### src/rtl/pixel_assembler_pkg.sv
// rtl/pixel_assembler_pkg.sv - shared constants and FSM encoding for pixel assembly
package pixel_assembler_pkg;

    typedef enum logic [1:0] {
        ST_IDLE    = 2'd0,
        ST_COLLECT = 2'd1,
        ST_DONE    = 2'd2
    } state_t;

    localparam int PIXELS_DEFAULT = 64;
    localparam int BPP_DEFAULT    = 3;
    localparam int PIXEL_W        = 24;
    localparam int NUMBER_W       = 6;

endpackage

### src/rtl/pixel_assembler_byte_packer.sv
// rtl/pixel_assembler_byte_packer.sv - byte shift register building a G,R,B pixel word
// word_o already includes byte_i so the completing byte lands in the pixel the same edge.
module pixel_assembler_byte_packer
    import pixel_assembler_pkg::*;
(
    input  logic               Clk,
    input  logic               Rst,
    input  logic               load_i,
    input  logic [7:0]         byte_i,
    output logic [PIXEL_W-1:0] word_o
);

    logic [PIXEL_W-1:0] shift_q;

    assign word_o = {shift_q[PIXEL_W-9:0], byte_i};

    always_ff @(posedge Clk or posedge Rst) begin
        if (Rst) begin
            shift_q <= '0;
        end else if (load_i) begin
            shift_q <= word_o;
        end
    end

endmodule

### src/rtl/pixel_assembler.sv
// rtl/pixel_assembler.sv - collects BPP bytes per pixel and emits indexed pixel write strobes
module pixel_assembler
    import pixel_assembler_pkg::*;
#(
    parameter int PIXELS = PIXELS_DEFAULT,
    parameter int BPP    = BPP_DEFAULT
) (
    input  logic                Clk,
    input  logic                Rst,
    input  logic                frame_start,
    input  logic                byte_valid,
    input  logic [7:0]          byte_data,
    output logic [NUMBER_W-1:0] number,
    output logic                EN,
    output logic [PIXEL_W-1:0]  pixel_data,
    output logic                frame_done,
    output logic                busy,
    output logic                overrun_err
);

    localparam int BCW = (BPP > 1) ? $clog2(BPP) : 1;

    state_t                state_q;
    logic [BCW-1:0]        byte_cnt_q;
    logic [NUMBER_W-1:0]   pix_cnt_q;
    logic [NUMBER_W-1:0]   number_q;
    logic [PIXEL_W-1:0]    pixel_q;
    logic                  en_q;
    logic                  frame_done_q;
    logic                  busy_q;
    logic                  overrun_q;
    logic                  byte_accept;
    logic [PIXEL_W-1:0]    packed_word;

    // frame_start always wins over a coincident byte
    assign byte_accept = (state_q == ST_COLLECT) && byte_valid && !frame_start;

    pixel_assembler_byte_packer u_packer (
        .Clk    (Clk),
        .Rst    (Rst),
        .load_i (byte_accept),
        .byte_i (byte_data),
        .word_o (packed_word)
    );

    always_ff @(posedge Clk or posedge Rst) begin
        if (Rst) begin
            state_q      <= ST_IDLE;
            byte_cnt_q   <= '0;
            pix_cnt_q    <= '0;
            number_q     <= '0;
            pixel_q      <= '0;
            en_q         <= 1'b0;
            frame_done_q <= 1'b0;
            busy_q       <= 1'b0;
            overrun_q    <= 1'b0;
        end else begin
            en_q         <= 1'b0;
            frame_done_q <= 1'b0;
            case (state_q)
                ST_IDLE: begin
                    if (frame_start) begin
                        state_q    <= ST_COLLECT;
                        byte_cnt_q <= '0;
                        pix_cnt_q  <= '0;
                        overrun_q  <= 1'b0;
                        busy_q     <= 1'b1;
                    end else if (byte_valid) begin
                        overrun_q <= 1'b1;
                    end
                end
                ST_COLLECT: begin
                    if (frame_start) begin
                        byte_cnt_q <= '0;
                        pix_cnt_q  <= '0;
                        overrun_q  <= 1'b0;
                    end else if (byte_valid) begin
                        if (byte_cnt_q == BCW'(BPP - 1)) begin
                            byte_cnt_q <= '0;
                            en_q       <= 1'b1;
                            number_q   <= pix_cnt_q;
                            pixel_q    <= packed_word;
                            if (pix_cnt_q == NUMBER_W'(PIXELS - 1)) begin
                                pix_cnt_q <= '0;
                                state_q   <= ST_DONE;
                            end else begin
                                pix_cnt_q <= pix_cnt_q + NUMBER_W'(1);
                            end
                        end else begin
                            byte_cnt_q <= byte_cnt_q + BCW'(1);
                        end
                    end
                end
                ST_DONE: begin
                    frame_done_q <= 1'b1;
                    if (frame_start) begin
                        state_q    <= ST_COLLECT;
                        byte_cnt_q <= '0;
                        pix_cnt_q  <= '0;
                        overrun_q  <= 1'b0;
                    end else begin
                        state_q <= ST_IDLE;
                        busy_q  <= 1'b0;
                        if (byte_valid) begin
                            overrun_q <= 1'b1;
                        end
                    end
                end
                default: begin
                    state_q <= ST_IDLE;
                    busy_q  <= 1'b0;
                end
            endcase
        end
    end

    assign number      = number_q;
    assign EN          = en_q;
    assign pixel_data  = pixel_q;
    assign frame_done  = frame_done_q;
    assign busy        = busy_q;
    assign overrun_err = overrun_q;

endmodule

### config.mk
export PLATFORM = ihp-sg13g2
export DESIGN_NAME = pixel_assembler
export DESIGN_NICKNAME = d
export VERILOG_FILES = /design/src/rtl/pixel_assembler_pkg.sv /design/src/rtl/pixel_assembler_byte_packer.sv /design/src/rtl/pixel_assembler.sv
export SDC_FILE = /design/constraint.sdc
export NUM_CORES = 1
export LEC_CHECK = 0
export BUFFER_PORTS_ARGS = -buffer_cell sg13g2_buf_2
export CAP_MARGIN = 20
export CORE_ASPECT_RATIO = 0.75
export CORE_MARGIN = 24
export CORE_UTILIZATION = 45
export CTS_CLUSTER_SIZE = 5
export DETAILED_ROUTE_END_ITERATION = 10
export GPL_TIMING_DRIVEN = 0
export HOLD_SLACK_MARGIN = 0.06
export PLACE_DENSITY = 0.69
export SLEW_MARGIN = 5
export SYNTH_ARGS = -nofsm -noshare
export SYNTH_HDL_FRONTEND = slang
export SYNTH_SLANG_ARGS = --single-unit
### constraint.sdc
create_clock -name Clk -period 2 [get_ports Clk]
set_input_delay 0.4 -clock Clk [delete_from_list [all_inputs] [get_ports Clk]]
set_output_delay 0.4 -clock Clk [all_outputs]
set_load 0.02 [all_outputs]
* Word level (Yosys, flattened, before mapping) *
Index checks and enable logic that the tools add are counted.

operators by class
  bitwise operators = 2
  $add $sub $neg = 2
  equality and inequality tests = 15
  multiplexer cells = 30
  reduce and logical (&&, ||, !) cells = 12

operators with widths
  kind                                                 count
  two-way mux 6 bit                                    5
  two-way mux 2 bit                                    9
  one-hot mux 6 bit (2 select lines)                   1
  two-way mux 1 bit                                    11
  != test 2 bit, second input constant                 5
  AND reduction 3 bit                                  3
  AND reduction 4 bit                                  2
  adder 6 x 1 -> 6 bit, second input constant          1
  equality test 6 bit, second input constant           1
  != test 2 x 1 -> 1 bit, second input constant        3
  one-hot mux 2 bit (3 select lines)                   1
  AND reduction 5 bit                                  1
  equality test 2 bit, second input constant           2
  one-hot mux 2 bit (2 select lines)                   1
  != test 3 x 1 -> 1 bit, second input constant        1
  != test 3 x 2 -> 1 bit, second input constant        1
  != test 3 bit, second input constant                 1
  one-hot mux 1 bit (3 select lines)                   1
  adder 2 x 1 -> 2 bit, second input constant          1
  equality test 2 x 1 -> 1 bit, second input constant  1
  logical AND 1 bit                                    2
  logical NOT 2 bit                                    1
  NOT 1 bit                                            2
  one-hot mux 1 bit (2 select lines)                   1
  3 further kinds                                      3

storage, ports and cells
  bits in registers = 60
  output and inout port bits = 34
  bits of input ports = 12

* Logic depth before layout (Yosys ltp) *
Gate-level depths: netlist of the first run.

  depth in word-level cells = 6
  gate-level depth with buffers = 7
  mapped depth without buffers = 4

* Cells and area by module *
Synthesis of the first run repeated with hierarchy kept, for this count alone.

second synthesis, totals
  cell total of the unflattened synthesis = 188
  area, all modules = 4746.4 um^2

modules (own cells, without submodules)
  module                       cells each  instances  seq. area each (um^2)  area an instance (um^2)
  pixel_assembler              145         1          2155.5                 3507.2
  pixel_assembler_byte_packer  43          1          783.8                  1239.2

* Least setup slack after synthesis of the first run *
OpenSTA, ideal clock, no wires.

  kind = input-to-reg
  start = input frame_start
  end = register pixel_q[10] (netlist: pixel_data[10])
  setup slack = 793 ps
  stages on the path = 6
  data arrival time = 1085 ps
  path buffers = 3
  setup time = 122 ps
  cell sequence = buf_4 nand2b_2 nor3_2 buf_8 buf_8 mux2_1

on the way
  cells in the longest elaborated chain, start to end = 2

RTL lines
  item                           RTL line               text
  from (decl)                    pixel_assembler.sv:10  input logic frame_start,
  NOT 1 bit (no line)            n/a
  AND reduction 4 bit (no line)  n/a
  to (signal assigned)           pixel_assembler.sv:82  pixel_q <= packed_word;
  to (decl)                      pixel_assembler.sv:27  logic [PIXEL_W-1:0] pixel_q;

Every way passes these cells.
A chain may end at the register's enable or synchronous reset.

* Final worst setup path of the first run *
  start = register state_q[0]
  end = register pixel_q[7] (netlist: pixel_data[7])

on the way
  cells in the longest elaborated chain, start to end = 2

RTL lines
  item                           RTL line               text
  from (decl)                    pixel_assembler.sv:23  state_t state_q;
  from (signal assigned)         pixel_assembler.sv:48  state_q <= ST_IDLE;
  from (signal assigned)         pixel_assembler.sv:63  state_q <= ST_COLLECT;
  from (signal assigned)         pixel_assembler.sv:85  state_q <= ST_DONE;
  equality test 2 x 1 -> 1 bit   pixel_assembler.sv:60  case (state_q)
  AND reduction 4 bit (no line)  n/a

Every way passes these cells.

==> flow_metrics.tcl, run 1 <==
set metrics [dict create \
    status "finished with violations" \
    failed_checks "fanout limit" \
    die-area_mm2 0.0219 \
    cap_violations 0 \
    critical_path.cell_chain "nand2b_1 > nor3_2 > buf_8 > buf_1 > buf_8 > buf_1 > mux2_1" \
    synth_seq_cells 60 \
    drt_iter0_markers 62 \
    io_pins 46 \
    cpLargestDelayFamily "buffers and inverters" \
    cts_buffers 17 \
    slowest_stage "dfrbpq_1" \
    place.gp.congestion 0.506 \
    fin_crit_sh_pct 83.0 \
    fanout_violations 1 \
    cts_max_level 4 \
    yosysUniqueCellTypes 24 \
    io_buffers 44 \
    slew_violations 0 \
    critPathBufInv 4 \
    cts.sinks 60 \
    final_cell_mix "60 x dfrbpq_1, 46 x mux2_1, 45 x buf_2" \
    cts_root_buf "buf_4" \
    startpoint_type "register" \
    netlist_instances 175 \
    rows 22 \
    yosysSeqAreaShare_pct 65.9 \
    vias 1540 \
    fin_skew_ns 0.00400 \
    period_needed_ns 1.66 \
    synthMuxAreaShare_pct 18.7 \
    drc 0 \
    place_area_mm2 0.00500 \
    synthesis.nets 187 \
    worst_r2r_path_depth 7 \
    dieHeight_um 134 \
    cts_resized 0 \
    total_power_mw 3.37 \
    peakVddDrop_v 0.00702 \
    end_kind "register" \
    synth_compound_area_share_pct 4.55 \
    wl_per_cell_um 29.5 \
    grt_max_degree 17 \
    gr-usage-all-layers_pct 5.13 \
    drive_above_1_share_pct 27.4 \
    grt_remaining_overflow 0 \
    crit_required_ns 2.20 \
    wirelength_um 7650 \
    avgSynthCellArea_um2 25.5 \
    dp.cells 238 \
    fp.dieW_um 163 \
    start_util_pct 46.8 \
    cts_buffer_depth 2 \
    worstPathArrival_ns 1.86 \
    pwr_density_cell_mw_per_mm2 622 \
    clk_pin_slew_ns 0.03 \
    hp-class "primary input to register" \
    synth_comb_area_leader "multiplexers" \
    cts_tree "built" \
    slew_headroom_pct 89.5 \
    fmax_mhz 602 \
    finalHoldViolCount 0 \
    post-cts-setup-buffers 0 \
    final_area_mm2 0.00541 \
    worstSetupPathDepth 7 \
    n_tap_cell 0 \
    clk_latency_ns 0.33 \
    antenna_found_initial 0 \
    layout.cells.non_filler 259 \
    nNetsFinal 269 \
    critical_path_class "register to register" \
    grt_pass1_wl_um 12100 \
    grt_pass1_vias 1777 \
    rsz0062_at_grt "no" \
    setup_tns_ns 0 \
    firstDrtPassIters 4 \
    cpPeakStageDelay_ns 0.25 \
    setup_viol 0 \
    antenna_cells 0 \
    viasPerCell 5.95 \
    final_common_cell "dfrbpq_1" \
    synth_area_mm2 0.00446 \
    synth-simple-area-share_pct 6.99 \
    synth_xor_area_share_pct 0 \
    area_growth_pct 21.3 \
    ys_warn_count 1 \
    worst_slew_pin_slew_ns 0.263 \
    fp.coreArea_mm2 0.00954 \
    cp_max_fo 8 \
    p_leak_nw 297 \
    fill_cells 490 \
    ant_nets 0 \
    cts_hold_buf 0 \
    dp_hpwl_um 5730 \
    hold_depth 2 \
]
[flip-flops by register name (all words and copies together), names as in the netlist]
name / flops
byte_cnt_q: 2
u_packer.shift_q: 16
number: 6
overrun_err: 1
frame_done: 1
busy: 1
pixel_data: 24
pix_cnt_q: 6
EN: 1
state_q: 2
[layer usage]
metal	track usage [%]	wire [um]	vias to the layer above
Metal1	-	-	832
Metal3	8.75	3570	11
Metal2	12.1	4020	697
Metal4	0	59	0
Metal5	0	0	-
[path summary, 6_finish.rpt]
kind                                             to        start  slack (ns)
worst max-delay path                  pixel_data[7]   state_q[0]        0.34
worst min-delay path                    overrun_err  frame_start        0.23
worst max register to register        pixel_data[7]   state_q[0]        0.34
worst min register to register                 busy         busy        0.30
max in group asynchronous       u_packer.shift_q[6]          Rst        0.91
min in group asynchronous       u_packer.shift_q[1]          Rst        0.54
[logic make-up after synthesis]
family,Yosys count
AOI/OAI and AO/OA,21
buffers and inverters,14
and+or+nand+nor,34
muxes,46
DFF,60
[synthesized netlist by cell type (all sizes together)]
cell     n  area share [%]
a21oi   11             2.2
a221oi   1            0.33
a22oi    4            0.97
and2     2            0.41
and4     1            0.33
buf      9             3.3
dfrbpq  60              66
inv      5            0.61
mux2    46              19
nand2    5            0.81
nand2b   4            0.94
nand3    3            0.61
nand4    2            0.49
nor2     6            0.98
nor2b    5             1.0
nor3     4            0.98
nor4     1            0.24
o21ai    5             1.0
or2      1            0.20
[layout make-up]
cell class	count	area [um^2]	share of cell area, %
Buffer	9	145	2.68
Clock buffer	17	392	7.24
Clock inverter	4	21.8	0.402
Inverter	5	27.2	0.503
Multi-Input combinational cell	101	1350	24.9
Sequential cell	60	2940	54.3
Timing Repair Buffer	63	537	9.92
[metrics by stage]
stage	setup WS, ns	hold slack (ns)	utilization, %
floorplan	0.340	0.286	-
global placement	-0.0892	0.292	51.0
detailed placement	0.0376	0.297	52.4
CTS	0.289	0.229	56.7
global route	0.207	0.220	56.7
finish	0.340	0.234	56.7
[report_power, final]
group	total [mW]	internal, mW	switching (mW)
clock network	0.935	0.607	0.328
logic	0.417	0.210	0.208
registers	2.02	1.93	0.0859
total	3.37	2.75	0.621
No activity file was read; power rests on OpenSTA's default activity.
==> inputs of run 2 (changes only) <==
--- a/config.mk
+++ b/config.mk
@@ -14,7 +14,7 @@
 export DETAILED_ROUTE_END_ITERATION = 10
 export GPL_TIMING_DRIVEN = 0
 export HOLD_SLACK_MARGIN = 0.06
-export PLACE_DENSITY = 0.69
+export PLACE_DENSITY = 0.72
 export SLEW_MARGIN = 5
 export SYNTH_ARGS = -nofsm -noshare
 export SYNTH_HDL_FRONTEND = slang
==> constraint.sdc (replaced) <==
create_clock -name Clk -period 1.4 [get_ports Clk]
set_input_delay 0.28 -clock Clk [delete_from_list [all_inputs] [get_ports Clk]]
set_output_delay 0.28 -clock Clk [all_outputs]
set_load 0.02 [all_outputs]
==> run 2 against run 1 <==
  * The run still ends with fanout limit unresolved
  * Non-clock buffer count did not move
  * Critical path depth stayed put
  * Via count rose by 3.2%
  * Global-route usage about the same
  * Count of clock-buffer cells in the layout unchanged
  * Design area up 0.40%
  * Critical endpoint is now pixel_data[1]
  * Fmax up 31%
  * Total power is 43% higher
  * Largest power group unchanged
==> flow_metrics.tcl, run 2 (synthesis results as in run 1) <==
set metrics [dict create \
    clk_pin_slew_ns 0.03 \
    status "finished with violations" \
    cpPeakStageDelay_ns 0.22 \
    dp_hpwl_um 5850 \
    drc 0 \
    cts_hold_buf 0 \
    slew_headroom_pct 89.7 \
    grt_pass1_vias 1752 \
    period_needed_ns 1.27 \
    startpoint_type "register" \
    hold_depth 2 \
    holdPathEnd "overrun_err" \
    largest_register_ffs 24 \
    failed_checks "fanout limit" \
    worst_r2r_path_depth 7 \
    fin_skew_ns 0.00554 \
    reg2reg_to "pixel_data[1]" \
    cts_buffer_depth 2 \
    slew_violations 0 \
    fp.coreArea_mm2 0.00954 \
    fill_cells 489 \
    ant_nets 0 \
    nNetsFinal 269 \
    drt_iter0_markers 78 \
    fin_crit_sh_pct 90.6 \
    reg2reg_slack_ns 0.13 \
    worst_slew_pin_slew_ns 0.259 \
    crit_top_cell "buf_8" \
    viasPerCell 6.14 \
    setup_tns_ns 0 \
    final_cell_mix "59 x dfrbpq_1, 47 x buf_2, 46 x mux2_1" \
    place_area_mm2 0.00499 \
    critical_path.cell_chain "nand2b_1 > nor3_2 > buf_8 > buf_4 > buf_8 > buf_2 > mux2_1" \
    place.gp.congestion 0.504 \
    critPathBufInv 4 \
    holdCritStartpoint "frame_start" \
    start_util_pct 46.8 \
    pwr_density_cell_mw_per_mm2 888 \
    grt_pass1_wl_um 12100 \
    setup_viol 0 \
    firstDrtPassIters 4 \
    cpLargestDelayFamily "buffers and inverters" \
    end_kind "register" \
    cts_max_level 4 \
    hold_ws_ns 0.114 \
    antenna_cells 0 \
    cts_root_buf "buf_4" \
    dieHeight_um 134 \
    finalHoldViolCount 0 \
    wl_per_cell_um 30.0 \
    n_tap_cell 0 \
    cts_tree "built" \
    wirelength_um 7760 \
    cts.sinks 60 \
    final_common_cell "dfrbpq_1" \
    register_area_mm2 0.00294 \
    antenna_found_initial 0 \
    rows 22 \
    clk_latency_ns 0.33 \
    io_buffers 44 \
    final_core_util_pct 57.0 \
    fp.dieW_um 163 \
    hp-class "primary input to register" \
    cp_max_fo 8 \
    multi_input_area_mm2 0.00135 \
    cts_buffers 17 \
    final_area_mm2 0.00543 \
    rsz0062_at_grt "no" \
    worstPathArrival_ns 1.48 \
    grt_remaining_overflow 0 \
    crit_required_ns 1.61 \
    cap_violations 0 \
    gr-usage-all-layers_pct 5.16 \
    area_growth_pct 21.8 \
    peakVddDrop_v 0.00984 \
    vias 1589 \
    drive_above_1_share_pct 29.7 \
    r2r_start "byte_cnt_q[0]" \
    p_leak_nw 295 \
    slowest_stage "dfrbpq_1" \
    fanout_violations 1 \
    critical_path_class "register to register" \
    fmax_mhz 788 \
    grt_max_degree 17 \
    io_pins 46 \
    die-area_mm2 0.0219 \
]
run 2: final cells by class:
| cell class | count | share of cell area (%) |
|---|---|---|
| multi-input combinational | 101 | 24.8 |
| inverter | 5 | 0.534 |
| clock inverter | 4 | 0.401 |
| buffer | 9 | 2.67 |
| timing repair buffer | 63 | 10.2 |
| clock buffer | 17 | 7.21 |
| sequential | 60 | 54.1 |
run 2: timing repair:
item,CTS,global route
pin swaps,0,1
setup endpoints to repair,16,16
setup buffers,1,0
gates resized for setup,4,3
run 2: per-layer routing:
metal	global-route usage [%]	part of all wire, %	wire length [um]	vias to the layer above
Metal3	8.38	46	3550	8
Metal4	0	0.31	24	0
Metal5	0	0	0	-
Metal2	12.8	54	4190	746
Metal1	-	-	-	835
run 2: worst reg2reg max path: cells and delay by family, from the launching register on:
family                 cells  stage delay (ns)
flip-flops                 1             0.22
multiplexers               1             0.19
AND/OR/NAND/NOR            2             0.28
buffers and inverters      4             0.46
run 2: report_power, final:
group	internal, mW	total, mW	switching, mW
registers	2.76	2.88	0.122
clock network	0.867	1.35	0.479
logic	0.300	0.600	0.300
run 2: worst max path at each step:
stage | from | to | slack [ns] | depth (start not counted)
after floorplan | frame_start | pixel_data[10] | 0.31 | 6
after global placement | Rst | pixel_data[23] | 0.11 | 2
after detailed placement | frame_start | pixel_data[10] | -0.46 | 9
after CTS | state_q[0] | pixel_data[10] | 0.005 | 7
after global routing | state_q[0] | u_packer.shift_q[0] | 0.04 | 7
final | byte_cnt_q[0] | pixel_data[1] | 0.13 | 7
run 2: per-stage QoR:
stage	power [mW]	instances	worst slack [ns]
3_5_place_dp	3.51	237	-0.464
3_3_place_gp	3.48	219	0.113
4_1_cts	4.87	259	0.00476
2_1_floorplan	3.23	175	0.313
5_1_grt	5.01	259	0.0402
6_report	4.82	259	0.131
==> inputs of run 3 (changes only) <==
--- a/config.mk
+++ b/config.mk
@@ -14,8 +14,9 @@
 export DETAILED_ROUTE_END_ITERATION = 10
 export GPL_TIMING_DRIVEN = 0
 export HOLD_SLACK_MARGIN = 0.06
-export PLACE_DENSITY = 0.72
+export PLACE_DENSITY = 0.69
 export SLEW_MARGIN = 5
 export SYNTH_ARGS = -nofsm -noshare
 export SYNTH_HDL_FRONTEND = slang
+export SYNTH_HIERARCHICAL = 1
 export SYNTH_SLANG_ARGS = --single-unit
==> constraint.sdc (replaced) <==
create_clock -name Clk -period 1.23 [get_ports Clk]
set_input_delay 0.246 -clock Clk [delete_from_list [all_inputs] [get_ports Clk]]
set_output_delay 0.246 -clock Clk [all_outputs]
set_load 0.02 [all_outputs]
==> run 3 against run 2 <==
  * The run still ends with fanout limit unresolved
  * Wire length is 3.7% lower
  * Total power is 11% higher
  * Count of clock-buffer cells in the layout stayed put
  * Fmax is 8.4% higher
  * Sequential cell count stayed put
  * Critical path type unchanged
  * Largest power group unchanged
==> flow_metrics.tcl, run 3 <==
set metrics [dict create \
    r2r_start "byte_cnt_q[0]" \
    cts_buffer_depth 2 \
    avgSynthCellArea_um2 25.2 \
    peakVddDrop_v 0.0101 \
    cts.sinks 60 \
    hold_depth 2 \
    critical_path_class "register to register" \
    synth_seq_cells 60 \
    cts_max_level 4 \
    grt_pass1_wl_um 11600 \
    yosysUniqueCellTypes 26 \
    pwr_density_cell_mw_per_mm2 923 \
    final_core_util_pct 58.8 \
    netlist_instances 188 \
    largest_register_ffs 24 \
    drc 0 \
    drive_above_1_share_pct 33.0 \
    cp_max_fo 8 \
    worstPathArrival_ns 1.37 \
    reg2reg_slack_ns 0.06 \
    ant_nets 0 \
    place.gp.congestion 0.497 \
    reg2reg_to "pixel_data[4]" \
    grt_pass1_vias 1742 \
    worst_r2r_path_depth 8 \
    firstDrtPassIters 4 \
    fanout_violations 1 \
    n_tap_cell 0 \
    ys_warn_count 4 \
    io_pins 46 \
    slew_violations 0 \
    status "finished with violations" \
    synth_top_area_share_pct 61.9 \
    p_leak_nw 303 \
    synth_area_mm2 0.00475 \
    failed_checks "fanout limit" \
    fin_crit_sh_pct 95.2 \
    cap_violations 0 \
    hp-class "primary input to register" \
    synth.top_cells.by_count "60 x dfrbpq_1, 44 x mux2_1, 12 x o21ai_1" \
    final_area_mm2 0.00580 \
    holdCritStartpoint "byte_data[7]" \
    end_kind "register" \
    place_area_mm2 0.00527 \
    area_growth_pct 22.2 \
    viasPerCell 5.74 \
    final_cell_mix "56 x dfrbpq_1, 45 x buf_2, 44 x mux2_1" \
    slew_headroom_pct 88.1 \
    vias 1568 \
    wl_per_cell_um 27.4 \
    grt_remaining_overflow 0 \
    worst_slew_pin_slew_ns 0.298 \
    clk_pin_slew_ns 0.03 \
    rows 22 \
    holdPathEnd "u_packer/shift_q[7]" \
    wirelength_um 7470 \
    final_common_cell "dfrbpq_1" \
    cts_buffers 17 \
    fmax_mhz 854 \
    nNetsFinal 283 \
    fill_cells 484 \
    yosysTopAreaCell "dfrbpq_1" \
    io_buffers 45 \
    drt_iter0_markers 60 \
    dp.cells 249 \
    finalHoldViolCount 0 \
    fp.coreArea_mm2 0.00986 \
    yosysSeqAreaShare_pct 61.9 \
    layout.cells.non_filler 273 \
    grt_max_degree 17 \
    synthesis.nets 200 \
    synth-main-ff-cell "dfrbpq_1" \
    cts_root_buf "buf_4" \
    dieHeight_um 137 \
    total_power_mw 5.35 \
    dp_hpwl_um 5660 \
    antenna_found_initial 0 \
    period_needed_ns 1.17 \
    yosysMostFrequentCell "dfrbpq_1" \
    die-area_mm2 0.0228 \
    start_util_pct 48.1 \
    clk_latency_ns 0.32 \
    crit_required_ns 1.43 \
    fp.dieW_um 167 \
    cts_tree "built" \
    gr-usage-all-layers_pct 4.64 \
    yosys-top-cells-area "dfrbpq_1 62%, mux2_1 17%, buf_16 4.8%, mux2_2 2.5%, o21ai_1 2.3%" \
    setup_viol 0 \
    antenna_cells 0 \
    fin_skew_ns 0.00183 \
    startpoint_type "register" \
    rsz0062_at_grt "no" \
]
==> run 3: cell count changes after synthesis, sizes merged, moves of 4 or more <==
cell / before / now
a21oi: 11 / 3
o21ai: 5 / 12
buf: 9 / 18
mux2: 46 / 50
==> run 3: metrics by stage <==
step                setup TNS, ns  setup WS [ns]  hold slack, ns
floorplan                       0        0.00842           0.277
global placement           -17.60         -0.383           0.286
detailed placement         -10.92         -0.431           0.291
CTS                             0        0.00528           0.113
global route                    0        0.00776           0.103
finish                          0         0.0591           0.122
==> run 3: critical path: stages, from the launching register on <==
cell,delay [ns]
dfrbpq_2,0.20
nand3b_1,0.11
buf_4,0.09
buf_4,0.09
nor3_2,0.12
buf_8,0.12
buf_16,0.08
buf_8,0.08
mux2_1,0.17
==> run 3: final cells by class <==
class	instances	area, um^2	area share, %
Timing Repair Buffer	64	626	10.8
Sequential cell	60	2950	50.8
Clock inverter	4	21.8	0.375
Inverter	6	32.7	0.563
Clock buffer	17	392	6.76
Multi-Input combinational cell	104	1430	24.6
Buffer	18	352	6.07
==> run 3: where the power goes <==
group          total [mW]  switching (mW)  internal, mW
Sequential           3.20           0.116          3.08
Combinational       0.628           0.293         0.335
Clock                1.52           0.538         0.986
==> run 3: cells by family after synthesis <==
| group | after synthesis | synth area share (%) |
|---|---|---|
| compound gates | 17 | 3.36 |
| buf+inv | 24 | 8.10 |
| flops | 60 | 61.9 |
| mux | 50 | 19.3 |
| simple gates | 37 | 7.26 |
==> run 3: metal layers <==
layer / part of all wire (%) / vias to the layer above / global-route usage (%) / wire, um
Metal1: - / 864 / - / -
Metal2: 51 / 686 / 10.9 / 3810
Metal3: 48 / 18 / 7.97 / 3590
Metal4: 0.95 / 0 / 0 / 71
Metal5: 0 / - / 0 / 0
==> run 3: how the worst max path moves through the flow <==
| stage | from | endpoint | depth (start not counted) |
|---|---|---|---|
| final | byte_cnt_q[0] | pixel_data[4] | 8 |
| after global routing | state_q[0] | u_packer/shift_q[12] | 8 |
| after CTS | state_q[1] | u_packer/shift_q[5] | 7 |
| after detailed placement | state_q[0] | u_packer/shift_q[5] | 8 |
| after global placement | Rst | pix_cnt_q[3] | 2 |
| after floorplan | Rst | EN | 1 |
==> run 3: timing repair <==
action / CTS / global route
endpoints found under the hold margin: 0 / 0
cloned: 0 / 0
gates resized for setup: 15 / 6
setup buffers: 4 / 0
endpoints found under the setup margin: 40 / 34
hold buffers: 0 / 0
pin swaps: 2 / 2
